Note: the PDK is modified. The flow below ran on IHP SG13G2 with a modified .lib file, in which the cells' delays, pin capacitances and power were randomly rescaled. The results are therefore not those of the original IHP SG13G2. The other PDK files (.lef, .gds, wire RC) are unchanged.

### config.mk
export PLATFORM = ihp-sg13g2
export DESIGN_NAME = mac_poly_n_flat
export DESIGN_NICKNAME = d
export VERILOG_FILES = /design/src/rtl/mac_poly_n_if.sv /design/src/rtl/mac_poly_n.sv /design/src/flat_wrapper.sv
export SDC_FILE = /design/constraint.sdc
export NUM_CORES = 2
export LEC_CHECK = 0
export ABC_AREA = 1
export BUFFER_PORTS_ARGS = -buffer_cell sg13g2_buf_2
export CORE_ASPECT_RATIO = 0.6
export CORE_MARGIN = 20
export CORE_UTILIZATION = 54
export CTS_CLUSTER_SIZE = 8
export DETAILED_ROUTE_END_ITERATION = 8
export GPL_TIMING_DRIVEN = 0
export LIB_FILES = /design/modified/sg13g2_stdcell_typ_1p20V_25C.lib
export PLACE_DENSITY = 0.73
export SLEW_MARGIN = 10
export SYNTH_ARGS = -nofsm -noshare
export SYNTH_HDL_FRONTEND = slang
export SYNTH_SLANG_ARGS = --single-unit
export TNS_END_PERCENT = 100
### constraint.sdc
create_clock -name clk -period 2.7 [get_ports clk]
set_clock_uncertainty 0.05 [all_clocks]
set_input_delay 0.54 -clock clk [delete_from_list [all_inputs] [get_ports clk]]
set_output_delay 0.54 -clock clk [all_outputs]
set_load 0.05 [all_outputs]
### src/rtl/mac_poly_n_if.sv
// mac_poly_n_if: stream bus between the coefficient sequencer and the
// Horner polynomial evaluator.
//
// Signals
//   t_in     [BT-1:0]        evaluation point, unsigned Q0.BT
//   c_in     [(N+1)*BC-1:0]  packed coefficients, ck = c_in[k*BC +: BC]
//   in_valid                 qualifies t_in/c_in
//   y_out    [BY-1:0]        result, signed Q1.(BY-1)
//   y_valid                  y_out holds a result
//   y_sat                    y_out was clamped, aligned with y_out
//
// Handshake: valid-only with no ready. The consumer cannot push back.
// A sample is taken on every clk edge where the evaluator's en is high and
// in_valid is high. A result is delivered on every clk edge where en is high
// and y_valid is high. While en is low, y_valid is only a held copy and
// carries no new result. y_out and y_sat mean nothing while y_valid is low.
//
// Modports
//   master  sequencer side: drives the inputs and reads the results
//   slave   evaluator side
interface mac_poly_n_if #(
  parameter int N  = 3,
  parameter int BC = 16,
  parameter int BT = 16,
  parameter int BY = 16
);
  logic [BT-1:0]       t_in;
  logic [(N+1)*BC-1:0] c_in;
  logic                in_valid;
  logic [BY-1:0]       y_out;
  logic                y_valid;
  logic                y_sat;

  modport master (
    output t_in, c_in, in_valid,
    input  y_out, y_valid, y_sat
  );

  modport slave (
    input  t_in, c_in, in_valid,
    output y_out, y_valid, y_sat
  );
endinterface

### src/rtl/mac_poly_n.sv
// mac_poly_n: pipelined Horner-form polynomial evaluator.
//   y = c0 + (c1 + (... + cN*t)...)*t
//
// Each of the N MAC stages is three registers deep:
//   1) the multiplicand m_j is registered
//   2) the full signed product m_j * t is registered
//   3) the product is floored by 2^BT, the coefficient is added, and the
//      sum is saturated to BADD bits and registered
// One more register forms the output, which narrows the result to BY bits
// with saturation. Latency is 3N+1 enabled cycles. One sample is accepted
// per enabled cycle.
//
// Ports
//   clk    clock
//   rstn   asynchronous active-low reset; clears every register
//   en     pipeline clock-enable; every register holds while en is low
//   bus    mac_poly_n_if.slave (t_in, c_in, in_valid / y_out, y_valid, y_sat)
module mac_poly_n #(
  parameter int N  = 3,
  parameter int BC = 16,
  parameter int BT = 16,
  parameter int BY = 16
) (
  input logic         clk,
  input logic         rstn,
  input logic         en,
  mac_poly_n_if.slave bus
);

  localparam int BGUARD = $clog2(N + 1);
  localparam int BADD   = BC + BGUARD;
  localparam int BP     = BADD + BT + 1;
  localparam int D      = 3 * N;
  localparam int CW     = (N + 1) * BC;

  localparam logic signed [BADD-1:0] ADD_MAX = {1'b0, {(BADD-1){1'b1}}};
  localparam logic signed [BADD-1:0] ADD_MIN = {1'b1, {(BADD-1){1'b0}}};
  localparam logic [BY-1:0]          Y_MAX   = {1'b0, {(BY-1){1'b1}}};
  localparam logic [BY-1:0]          Y_MIN   = {1'b1, {(BY-1){1'b0}}};

  // Delay lines that carry t, the coefficient word and valid alongside the
  // data path. Entry k holds the value captured k enabled edges ago.
  // Stage j reads t at entry 3j+1 (product cycle) and reads its
  // coefficient at entry 3j+2 (add cycle). The chains stop at the last
  // entry that any stage reads.
  logic [BT-1:0] t_d [1:D-2];
  logic [CW-1:0] c_d [1:D-1];
  logic          v_d [1:D];

  logic signed [BADD-1:0] m_r   [0:N-1];
  logic signed [BADD-1:0] m_nx  [0:N-1];
  logic signed [BP-1:0]   p_r   [0:N-1];
  logic signed [BP-1:0]   p_nx  [0:N-1];
  logic signed [BC-1:0]   cf_w  [0:N-1];
  logic signed [BADD:0]   sum_w [0:N-1];
  logic signed [BADD-1:0] y_r   [0:N-1];
  logic signed [BADD-1:0] y_nx  [0:N-1];

  logic [BADD-1:0] top;
  logic            ovf;
  logic [BY-1:0]   y_out_nx;

  always_comb begin
    // Stage 0 starts from cN. Every later stage starts from the previous stage's result.
    m_nx[0] = BADD'($signed(bus.c_in[N*BC +: BC]));
    for (int j = 1; j < N; j++) begin
      m_nx[j] = y_r[j-1];
    end

    for (int j = 0; j < N; j++) begin
      // t is unsigned, so it gets a zero top bit before the signed multiply.
      p_nx[j] = BP'(m_r[j]) * $signed(BP'({1'b0, t_d[3*j+1]}));

      // The top BADD+1 bits of the product are floor(m*t / 2^BT).
      cf_w[j]  = $signed(c_d[3*j+2][(N-1-j)*BC +: BC]);
      sum_w[j] = $signed(p_r[j][BT +: BADD+1]) + (BADD+1)'(cf_w[j]);

      if (sum_w[j][BADD] != sum_w[j][BADD-1]) begin
        y_nx[j] = sum_w[j][BADD] ? ADD_MIN : ADD_MAX;
      end else begin
        y_nx[j] = sum_w[j][BADD-1:0];
      end
    end
  end

  // The result fits in Q1.(BC-1) only when every guard bit matches the sign bit.
  always_comb begin
    top      = y_r[N-1];
    ovf      = !((&top[BADD-1:BC-1]) || !(|top[BADD-1:BC-1]));
    y_out_nx = top[BC-1 -: BY];
    if (ovf) begin
      y_out_nx = top[BADD-1] ? Y_MIN : Y_MAX;
    end
  end

  always_ff @(posedge clk or negedge rstn) begin
    if (!rstn) begin
      for (int k = 1; k <= D - 2; k++) t_d[k] <= '0;
      for (int k = 1; k <= D - 1; k++) c_d[k] <= '0;
      for (int k = 1; k <= D; k++)     v_d[k] <= 1'b0;
      for (int j = 0; j < N; j++) begin
        m_r[j] <= '0;
        p_r[j] <= '0;
        y_r[j] <= '0;
      end
      bus.y_out   <= '0;
      bus.y_valid <= 1'b0;
      bus.y_sat   <= 1'b0;
    end else if (en) begin
      t_d[1] <= bus.t_in;
      for (int k = 2; k <= D - 2; k++) t_d[k] <= t_d[k-1];
      c_d[1] <= bus.c_in;
      for (int k = 2; k <= D - 1; k++) c_d[k] <= c_d[k-1];
      v_d[1] <= bus.in_valid;
      for (int k = 2; k <= D; k++)     v_d[k] <= v_d[k-1];
      for (int j = 0; j < N; j++) begin
        m_r[j] <= m_nx[j];
        p_r[j] <= p_nx[j];
        y_r[j] <= y_nx[j];
      end
      bus.y_out   <= y_out_nx;
      bus.y_valid <= v_d[D];
      bus.y_sat   <= ovf;
    end
  end

endmodule

### src/flat_wrapper.sv
// flat-port wrapper written by rule: the top's interface ports become plain ports
module mac_poly_n_flat 
#(
  parameter int N  = 3,
  parameter int BC = 16,
  parameter int BT = 16,
  parameter int BY = 16
)
  (clk, rstn, en, bus_t_in, bus_c_in, bus_in_valid, bus_y_out, bus_y_valid, bus_y_sat);
  mac_poly_n_if #(.N(N), .BC(BC), .BT(BT), .BY(BY)) bus_i ();
  input logic clk;
  input logic rstn;
  input logic en;
  input wire logic [$bits(bus_i.t_in)-1:0] bus_t_in;
  input wire logic [$bits(bus_i.c_in)-1:0] bus_c_in;
  input wire logic [$bits(bus_i.in_valid)-1:0] bus_in_valid;
  output wire logic [$bits(bus_i.y_out)-1:0] bus_y_out;
  output wire logic [$bits(bus_i.y_valid)-1:0] bus_y_valid;
  output wire logic [$bits(bus_i.y_sat)-1:0] bus_y_sat;
  assign bus_i.t_in = bus_t_in;
  assign bus_i.c_in = bus_c_in;
  assign bus_i.in_valid = bus_in_valid;
  assign bus_y_out = bus_i.y_out;
  assign bus_y_valid = bus_i.y_valid;
  assign bus_y_sat = bus_i.y_sat;
  mac_poly_n #(.N(N), .BC(BC), .BT(BT), .BY(BY)) u_core (.clk(clk), .rstn(rstn), .en(en), .bus(bus_i));
endmodule
### ihp-sg13g2_excerpts/config.mk
# Excerpt of ihp-sg13g2/config.mk
# The design's config.mk overrides what is set with ?=.
export DONT_USE_CELLS += \
sg13g2_lgcp_1 \
sg13g2_sighold \
sg13g2_slgcp_1 \
sg13g2_dfrbp_2
export IO_PLACER_V ?= Metal2
export IO_PLACER_H ?= Metal3
export MIN_ROUTING_LAYER    ?= Metal2
export MAX_ROUTING_LAYER    ?= Metal5
### ihp-sg13g2_excerpts/tech.lef
# Excerpt of ihp-sg13g2/lef/sg13g2_tech.lef
LAYER Metal2
  TYPE ROUTING ;
  DIRECTION VERTICAL ;
  PITCH 0.48 ;
  WIDTH 0.20 ;
END Metal2
LAYER Metal3
  TYPE ROUTING ;
  DIRECTION HORIZONTAL ;
  PITCH 0.42 ;
  WIDTH 0.20 ;
END Metal3
LAYER Metal4
  TYPE ROUTING ;
  DIRECTION VERTICAL ;
  PITCH 0.48 ;
  WIDTH 0.20 ;
END Metal4
LAYER Metal5
  TYPE ROUTING ;
  DIRECTION HORIZONTAL ;
  PITCH 0.42 ;
  WIDTH 0.20 ;
END Metal5
# Excerpt of ihp-sg13g2/lef/sg13g2_stdcell.lef
SITE CoreSite
  CLASS CORE ;
  SIZE 0.48 BY 3.78 ;
END CoreSite
### ihp-sg13g2_excerpts/setRC.tcl
# Excerpt of ihp-sg13g2/setRC.tcl
# Resistance in kohm and capacitance in pF, per um of wire. Final timing uses extracted values instead.
set_layer_rc -layer Metal2 -resistance 2.53519E-03 -capacitance 1.69121E-04
set_layer_rc -layer Metal3 -resistance 1.54329E-03 -capacitance 1.82832E-04
set_layer_rc -layer Metal4 -resistance 6.31424E-04 -capacitance 1.66454E-04
set_layer_rc -layer Metal5 -resistance 6.84051E-04 -capacitance 8.57431E-05
set_wire_rc -signal -resistance 2.07259E-03 -capacitance 1.73072E-04
set_wire_rc -clock -resistance 2.48603E-03 -capacitance 1.44812E-04
### ihp-sg13g2_excerpts/modified/cells.lib
/* modified .lib (not the original values) */
/* An excerpt, not the whole library; the values are the modified ones that the flow read. Cells:
   for some kinds of gate, the type with the most instances after synthesis. It also covers part of
   the worst setup path after synthesis. Some of that path's arcs have their delay table, with only
   the index points near the path's slews and loads. Of an arc's conditions, only those that set its
   delay on the path are kept. The other tables are samples, cut to their first index points.
   Everything else is left out. */
/* /design/modified/sg13g2_stdcell_typ_1p20V_25C.lib (modified) */
library (sg13g2_stdcell_typ_1p20V_25C) {
  delay_model : table_lookup;
  capacitive_load_unit (1,pf);
  leakage_power_unit : "1pW";
  time_unit : "1ns";
  voltage_unit : "1V";
  nom_voltage : 1.2;
  power_lut_template (POWER_7x7ds1) {
    variable_1 : input_transition_time;
    variable_2 : total_output_net_capacitance;
  }
  lu_table_template (TIMING_DELAY_7x7ds1) {
    variable_1 : input_net_transition;
    variable_2 : total_output_net_capacitance;
  }
  power_lut_template (passive_POWER_7x1ds1) {
    variable_1 : input_transition_time;
  }
  cell (sg13g2_a21o_1) {
    area : 12.7008;
    cell_leakage_power : 349.834;
    pin (X) {
      direction : "output";
      function : "((A1*A2)+B1)";
      timing () {
        related_pin : "A1";
        timing_sense : positive_unate;
        timing_type : combinational;
        when : "!B1";
        cell_rise (TIMING_DELAY_7x7ds1) {
          index_1 ("0.0186, 0.0966");
          index_2 ("0.001, 0.0234");
          values ( \
            "0.0597688, 0.11208", \
            "0.0863158, 0.13872" \
          );
        }
      }
    }
    pin (A1) {
      direction : "input";
      capacitance : 0.00361438;
    }
    pin (A2) {
      direction : "input";
      capacitance : 0.00373376;
    }
    pin (B1) {
      direction : "input";
      capacitance : 0.00350007;
    }
  }
  cell (sg13g2_and2_1) {
    area : 9.072;
    cell_leakage_power : 298.614;
    pin (X) {
      direction : "output";
      function : "(A*B)";
      timing () {
        related_pin : "A";
        timing_sense : positive_unate;
        timing_type : combinational;
        cell_rise (TIMING_DELAY_7x7ds1) {
          index_1 ("0.0186, 0.0966");
          index_2 ("0.001, 0.0234, 0.039");
          values ( \
            "0.0629826, 0.128328, 0.169846", \
            "0.0935628, 0.159833, 0.201278" \
          );
        }
      }
    }
    pin (A) {
      direction : "input";
      capacitance : 0.00239001;
    }
    pin (B) {
      direction : "input";
      capacitance : 0.00238395;
    }
  }
  cell (sg13g2_buf_1) {
    area : 7.2576;
    cell_leakage_power : 144.515;
    pin (X) {
      direction : "output";
      function : "A";
    }
    pin (A) {
      direction : "input";
      capacitance : 0.00230866;
    }
  }
  cell (sg13g2_buf_16) {
    area : 45.36;
    pin (X) {
      direction : "output";
      function : "A";
      timing () {
        related_pin : "A";
        timing_sense : positive_unate;
        timing_type : combinational;
        cell_rise (TIMING_DELAY_7x7ds1) {
          index_1 ("0.0186, 0.0966");
          index_2 ("0.001, 0.3744, 0.624");
          values ( \
            "0.0330221, 0.0766658, 0.102662", \
            "0.0552299, 0.0995778, 0.125519" \
          );
        }
      }
    }
    pin (A) {
      direction : "input";
      capacitance : 0.0173909;
    }
  }
  cell (sg13g2_dfrbpq_1) {
    area : 48.9888;
    cell_leakage_power : 607.514;
    pin (Q) {
      direction : "output";
      function : "IQ";
      timing () {
        related_pin : "CLK";
        timing_sense : non_unate;
        timing_type : rising_edge;
        cell_rise (TIMING_DELAY_7x7ds1) {
          index_1 ("0.0186, 0.0966");
          index_2 ("0.001, 0.0234");
          values ( \
            "0.167254, 0.237065", \
            "0.207455, 0.277881" \
          );
        }
      }
    }
    pin (CLK) {
      direction : "input";
      capacitance : 0.00362828;
      internal_power () {
        rise_power (passive_POWER_7x1ds1) {
          index_1 ("0.0186, 0.0966");
          values ( \
            "0.013698, 0.013219" \
          );
        }
      }
    }
    pin (D) {
      direction : "input";
      capacitance : 0.0018597;
    }
    pin (RESET_B) {
      direction : "input";
      capacitance : 0.00666352;
    }
    ff (IQ,IQN) {
      clear : "RESET_B'";
      clocked_on : "CLK";
      next_state : "D";
    }
  }
  cell (sg13g2_inv_1) {
    area : 5.4432;
    cell_leakage_power : 89.4645;
    pin (Y) {
      direction : "output";
      function : "!(A)";
      timing () {
        related_pin : "A";
        timing_sense : negative_unate;
        timing_type : combinational;
        cell_rise (TIMING_DELAY_7x7ds1) {
          index_1 ("0.0186, 0.0966, 0.174");
          index_2 ("0.001, 0.0234");
          values ( \
            "0.0135727, 0.056032", \
            "0.02629, 0.0840701", \
            "0.0326431, 0.10628" \
          );
        }
      }
    }
    pin (A) {
      direction : "input";
      capacitance : 0.0030395;
    }
  }
  cell (sg13g2_mux2_1) {
    area : 18.144;
    cell_leakage_power : 317.777;
    pin (X) {
      direction : "output";
      function : "(!S*A0)+(S*A1)";
      timing () {
        related_pin : "A0";
        timing_sense : positive_unate;
        timing_type : combinational;
        cell_rise (TIMING_DELAY_7x7ds1) {
          index_1 ("0.0186, 0.0966");
          index_2 ("0.001, 0.0234");
          values ( \
            "0.0552114, 0.104564", \
            "0.0800298, 0.129615" \
          );
        }
      }
    }
    pin (A0) {
      direction : "input";
      capacitance : 0.00369813;
    }
    pin (A1) {
      direction : "input";
      capacitance : 0.00383653;
    }
    pin (S) {
      direction : "input";
      capacitance : 0.00671691;
    }
  }
  cell (sg13g2_nand2_1) {
    area : 7.2576;
    cell_leakage_power : 119.431;
    pin (Y) {
      direction : "output";
      function : "!(A*B)";
      timing () {
        related_pin : "A";
        timing_sense : negative_unate;
        timing_type : combinational;
        cell_fall (TIMING_DELAY_7x7ds1) {
          index_1 ("0.0186, 0.0966, 0.174");
          index_2 ("0.001, 0.0234, 0.039");
          values ( \
            "0.0171851, 0.0707609, 0.107093", \
            "0.0301708, 0.0943914, 0.131201", \
            "0.0374904, 0.114683, 0.154008" \
          );
        }
      }
      internal_power () {
        related_pin : "B";
        rise_power (POWER_7x7ds1) {
          index_1 ("0.0186, 0.0966");
          index_2 ("0.001, 0.0234");
          values ( \
            "0.00140025, 0.00150616", \
            "0.00129074, 0.00140844" \
          );
        }
      }
    }
    pin (A) {
      direction : "input";
      capacitance : 0.00285707;
    }
    pin (B) {
      direction : "input";
      capacitance : 0.00294834;
    }
  }
  cell (sg13g2_nor2_1) {
    area : 7.2576;
    cell_leakage_power : 123.556;
    pin (Y) {
      direction : "output";
      function : "!(A+B)";
    }
    pin (A) {
      direction : "input";
      capacitance : 0.00316231;
    }
    pin (B) {
      direction : "input";
      capacitance : 0.00303582;
    }
  }
  cell (sg13g2_nor2b_2) {
    area : 12.7008;
    pin (Y) {
      direction : "output";
      function : "!(A+!B_N)";
      timing () {
        related_pin : "B_N";
        timing_sense : positive_unate;
        timing_type : combinational;
        cell_rise (TIMING_DELAY_7x7ds1) {
          index_1 ("0.0186, 0.0966, 0.174");
          index_2 ("0.001, 0.0468");
          values ( \
            "0.0502767, 0.136948", \
            "0.0746138, 0.161361", \
            "0.0907712, 0.178026" \
          );
        }
      }
    }
    pin (A) {
      direction : "input";
      capacitance : 0.00589852;
    }
    pin (B_N) {
      direction : "input";
      capacitance : 0.00278769;
    }
  }
  cell (sg13g2_o21ai_1) {
    area : 9.072;
    cell_leakage_power : 177.296;
    pin (Y) {
      direction : "output";
      function : "!((A1+A2)*B1)";
      timing () {
        related_pin : "A2";
        timing_sense : negative_unate;
        timing_type : combinational;
        cell_rise (TIMING_DELAY_7x7ds1) {
          index_1 ("0.0186, 0.0966");
          index_2 ("0.001, 0.0234");
          values ( \
            "0.0391841, 0.144964", \
            "0.0588913, 0.168835" \
          );
        }
      }
    }
    pin (A1) {
      direction : "input";
      capacitance : 0.00414701;
    }
    pin (A2) {
      direction : "input";
      capacitance : 0.00410894;
    }
    pin (B1) {
      direction : "input";
      capacitance : 0.00394784;
    }
  }
  cell (sg13g2_or2_1) {
    area : 9.072;
    cell_leakage_power : 151.661;
    pin (X) {
      direction : "output";
      function : "(A+B)";
      timing () {
        related_pin : "A";
        timing_sense : positive_unate;
        timing_type : combinational;
        cell_rise (TIMING_DELAY_7x7ds1) {
          index_1 ("0.0186, 0.0966, 0.174");
          index_2 ("0.001, 0.0234, 0.039");
          values ( \
            "0.0343837, 0.074628, 0.101122", \
            "0.0570535, 0.0976171, 0.124144", \
            "0.0716732, 0.112767, 0.139268" \
          );
        }
      }
    }
    pin (A) {
      direction : "input";
      capacitance : 0.0033575;
    }
    pin (B) {
      direction : "input";
      capacitance : 0.00312408;
    }
  }
  cell (sg13g2_xnor2_1) {
    area : 14.5152;
    cell_leakage_power : 239.563;
    pin (Y) {
      direction : "output";
      function : "!(A^B)";
      timing () {
        related_pin : "A";
        timing_sense : positive_unate;
        timing_type : combinational;
        when : "B";
        cell_fall (TIMING_DELAY_7x7ds1) {
          index_1 ("0.0186, 0.0966");
          index_2 ("0.001, 0.0234");
          values ( \
            "0.0427158, 0.10077", \
            "0.0640404, 0.122216" \
          );
        }
      }
      internal_power () {
        related_pin : "B";
        rise_power (POWER_7x7ds1) {
          index_1 ("0.0186, 0.0966");
          index_2 ("0.001, 0.0234");
          values ( \
            "0.00644327, 0.0064165", \
            "0.00617015, 0.00629785" \
          );
        }
      }
    }
    pin (A) {
      direction : "input";
      capacitance : 0.00511583;
    }
    pin (B) {
      direction : "input";
      capacitance : 0.00463036;
    }
  }
}
Results with the modified .lib:
# ---- The excerpt's cells in the synthesized netlist
# cell_type count area_um2
set synth_cell_usage {}
lappend synth_cell_usage {nand2_1 2461 17861.0}
lappend synth_cell_usage {xnor2_1 859 12468.6}
lappend synth_cell_usage {inv_1 728 3962.6}
lappend synth_cell_usage {o21ai_1 723 6559.1}
lappend synth_cell_usage {dfrbpq_1 537 26307.0}
lappend synth_cell_usage {nor2_1 259 1879.7}
lappend synth_cell_usage {a21o_1 220 2794.2}
lappend synth_cell_usage {buf_1 160 1161.2}
lappend synth_cell_usage {and2_1 146 1324.5}
lappend synth_cell_usage {mux2_1 97 1760.0}
lappend synth_cell_usage {or2_1 20 181.4}
lappend synth_cell_usage {buf_16 19 861.8}
lappend synth_cell_usage {nor2b_2 9 114.3}
lappend synth_cell_usage {{types not in the excerpt (22)} 2391 28108.6}
lappend synth_cell_usage {total 8629 105344.0}

# ---- Slew, load and delay along the worst setup path after synthesis
# OpenSTA, ideal clock, no wires.
dict set report synth_launch {
  kind {reg2reg}
  launch_clk_at_ns 0.0000
}
# cell_type pins edges input_slew_ns output_load_pF cell_delay_ns
set synth_arcs {}
lappend synth_arcs {dfrbpq_1 CLK->Q rise->rise 0.0000 0.0177 0.2096}
lappend synth_arcs {buf_16 A->X rise->rise 0.0869 0.0449 0.0577}
lappend synth_arcs {buf_16 A->X rise->rise 0.0166 0.0522 0.0384}
lappend synth_arcs {nand2_1 B->Y rise->fall 0.0158 0.0090 0.0383}
lappend synth_arcs {xnor2_1 A->Y fall->fall 0.0358 0.0085 0.0668}
lappend synth_arcs {o21ai_1 A2->Y fall->rise 0.0423 0.0071 0.0745}
lappend synth_arcs {xor2_1 B->X rise->rise 0.0729 0.0084 0.0836}
lappend synth_arcs {a21o_1 A1->X rise->rise 0.0592 0.0071 0.0879}
lappend synth_arcs {xor2_1 B->X rise->rise 0.0332 0.0084 0.0738}
lappend synth_arcs {xor2_1 B->X rise->rise 0.0591 0.0084 0.0804}
lappend synth_arcs {xor2_1 A->X rise->rise 0.0588 0.0070 0.0759}
lappend synth_arcs {xor2_1 B->X rise->rise 0.0527 0.0070 0.0739}
lappend synth_arcs {{[6 not listed]} - - - - -}
lappend synth_arcs {nand3_1 A->Y rise->fall 0.0150 0.0056 0.0404}
lappend synth_arcs {nand3_1 C->Y fall->rise 0.0406 0.0056 0.0308}
lappend synth_arcs {nand2_2 A->Y rise->fall 0.0265 0.0100 0.0286}
lappend synth_arcs {nand2_2 A->Y fall->rise 0.0247 0.0087 0.0190}
lappend synth_arcs {nand2_2 A->Y rise->fall 0.0177 0.0056 0.0215}
lappend synth_arcs {nand3_1 A->Y fall->rise 0.0181 0.0079 0.0256}
lappend synth_arcs {nand2_2 A->Y rise->fall 0.0294 0.0155 0.0362}
lappend synth_arcs {nand2_2 A->Y fall->rise 0.0345 0.0058 0.0180}
lappend synth_arcs {nand2_1 A->Y rise->fall 0.0159 0.0054 0.0273}
lappend synth_arcs {nand2_2 A->Y fall->rise 0.0245 0.0028 0.0140}
lappend synth_arcs {nor2b_2 B_N->Y rise->rise 0.0115 0.0060 0.0575}
lappend synth_arcs {nor2_2 B->Y rise->fall 0.0282 0.0019 0.0149}
dict set report synth_path_end {
  t_arrival_ns 1.6502
  t_required_ns 2.5268
  path_slack_ns 0.8766
}

Results with the modified .lib:
==> metrics.cfg <==
[placement]
placedCellCount=9082
gp_congestion=0.519
dp_hpwl_mm=215
portBuffers=100

[final_layout]
syn_to_final_growth_pct=7.55
fin_nets=9254
final_util_pct=59.1
antenna_cells=0
nFillCells=10632
fin_cells=9182
drive_gt1_share_pct=7.86

[timing]
fin_crit_sh_pct=95.2
period_needed_ns=2.57
setup_violations=0
fin_setup_tns_ns=0
slew_headroom_pct=81.5
drv_slew=0
max_slew.worst_pin.slew_ns=0.463
hold_viol_final=0
fmax_mhz=389
fanout_violations=1

[worst_setup_path]
worstReg2RegEnd=u_core.p_r[68]$_DFFE_PN0P_
reg2reg_depth=31
cp-start-kind=register
cp_slowest_stage_delay_ns=0.23
criticalPathCategory=reg -> reg
crit_fanout=8
arrival_ns=2.58
critPathSlowestCell=dfrbpq_2
rr_startpoint=u_core.t_d[52]$_DFFE_PN0P_
cp_data_required_time_ns=2.71
reg2reg_setup_slack_ns=0.13
endpoint_kind=register

[min_path]
hold_depth=2
worstHoldStart=u_core.c_d[199]$_DFFE_PN0P_
hold_path_end=u_core.c_d[135]$_DFFE_PN0P_
hold_path.class=reg -> reg

[routing]
avgViaCountPerCell=5.97
first_iter_violations=2793
wl_per_cell_um=27.6
via_count=54847
postRouteAntennaNets=0
drc=0
dr.pass1.iters=5
finalWirelength_mm=253

[logic_synthesis]
yosys.cell_types.count=35
synth_most_common_cell=nand2_1
synth_top_area_cell=dfrbpq_1
synthCells=8629
ys_seq_area_share_pct=25.0
synth_top_area_share_pct=25.0
synth_nets=8713
ys_ff_latch=537
synth.avg_cell_area_um2=12.2
synth_flop_cell=dfrbpq_1
ys_top_cells_by_area=dfrbpq_1 25%, nand2_1 17%, xnor2_1 12%
syn-cell-area_mm2=0.105
yosys-top-cells-count=2461 x nand2_1, 859 x xnor2_1, 735 x xor2_1
yosys_warnings=1

[clock_network]
cts_buffer_depth=3
postCtsHoldBufs=0
cts_buffers=85
clk_latency_ns=0.19
cts_tree=built
clk_pin_slew_ns=0.02
htreeDepth=4
ctsRootBufferMaster=buf_16
clock-sinks=537

[status]
violations=max-fanout violations
status=finished with violations

[die]
start_util_pct=55.0
die_h_um=382
taps=0
boundaryPins=102
dieArea_mm2=0.233
fp-row-count=89
dieWidth_um=610
core_mm2=0.192

[flow_run]
cap_violations=0

[grt]
grt_max_degree=17
grt_usage_pct=13.7
gr-total-overflow=0
grt_pass1_wl_mm=380
grt_pass1_vias=55101
antenna_found_initial=1

-- layout by cell type, fill, tap and decap left out, types with 14 or more instances in the layout --
master	instances
nor3_1	16
o21ai_1	723
nand2b_1	425
a21oi_1	125
nor2_1	259
buf_16	116
buf_8	107
buf_1	493
nand2_2	154
xor2_1	735
buf_2	207
or2_1	20
xnor2_1	859
dfrbpq_1	534
inv_2	22
nand3_1	417
and2_1	146
inv_1	727
nand3b_1	22
buf_4	74
nand4_1	14
a21o_1	220
mux2_1	97
nor2b_1	162
nand2_1	2461
-- flip-flops by register name, summed over array words and instances, names as in the netlist --
| name | cells |
|---|---|
| u_core.c_d | 240 |
| u_core.bus.y_sat | 1 |
| u_core.top | 18 |
| u_core.p_r | 52 |
| u_core.t_d | 112 |
| u_core.v_d | 9 |
| u_core.m_nx | 36 |
| u_core.bus.y_out | 16 |
| u_core.bus.y_valid | 1 |
| u_core.m_r | 52 |
-- metal layers --
layer	share of wire, %	track usage, %	vias to the layer above	wire (µm)
Metal4	3.6	0.246	108	9210
Metal5	1.3	0.549	-	3370
Metal2	42	26.5	24934	106000
Metal3	53	27.1	1566	135000
Metal1	-	-	28239	-
-- metrics by stage --
| stage | hold slack (ns) | cell area (µm²) | setup slack, ns |
|---|---|---|---|
| final | 0.214 | 113000 | 0.128 |
| after global routing | 0.209 | 113000 | -0.00123 |
| after CTS | 0.202 | 113000 | 0.0293 |
| after detailed placement | 0.208 | 109000 | -0.0707 |
| after global placement | 0.208 | 106000 | -3.52 |
| after floorplan | 0.201 | 105000 | 0.877 |
-- what timing repair did --
item / in CTS / in global routing
setup buffers: 0 / 1
setup endpoints to repair: 6 / 28
gates resized for setup: 3 / 22
hold endpoints to repair: 0 / 0
pin swaps: 0 / 2
-- critical path: cells and delay by family (launching register included) --
kind                      cells  cell delay, ns
buffers and inverters        12            0.74
DFF                           1            0.23
and+or+nand+nor               7            0.46
AOI/OAI and AO/OA             4            0.28
xor gates and xnor gates      8            0.66
-- cells by family after synthesis --
kind of cell           share of synthesized area (%)
buffers and inverters                           10.0
multiplexers                                    1.67
XOR/XNOR                                        22.0
AND/OR/NAND/NOR                                 31.3
AO/OA/AOI/OAI                                   10.1
flip-flops                                      25.0
-- area by class of cell --
class                      instances  area (µm²)  share of cell area [%]
multi-input combinational       6892       68500                    60.4
inverter                         755        4200                    3.70
clock buffer                      98        4410                    3.90
clock inverter                     1        18.1                  0.0160
timing repair buffer             454        3510                    3.10
buffer                           445        6390                    5.64
sequential                       537       26300                    23.2
-- worst max path at each step --
stage	start	end	slack, ns	cells past startpoint
after floorplan	u_core.t_d[98]$_DFFE_PN0P_	u_core.p_r[100]$_DFFE_PN0P_	0.88	29
after global placement	rstn	u_core.t_d[55]$_DFFE_PN0P_	-3.52	1
after detailed placement	u_core.t_d[52]$_DFFE_PN0P_	u_core.p_r[65]$_DFFE_PN0P_	-0.07	30
after CTS	u_core.t_d[50]$_DFFE_PN0P_	u_core.p_r[67]$_DFFE_PN0P_	0.03	32
after global routing	u_core.t_d[55]$_DFFE_PN0P_	u_core.p_r[65]$_DFFE_PN0P_	-0.001	31
final	u_core.t_d[52]$_DFFE_PN0P_	u_core.p_r[68]$_DFFE_PN0P_	0.13	31
Power is not shown: default switching activity piles up to over one toggle a cycle in this logic, so the estimate is an artifact.
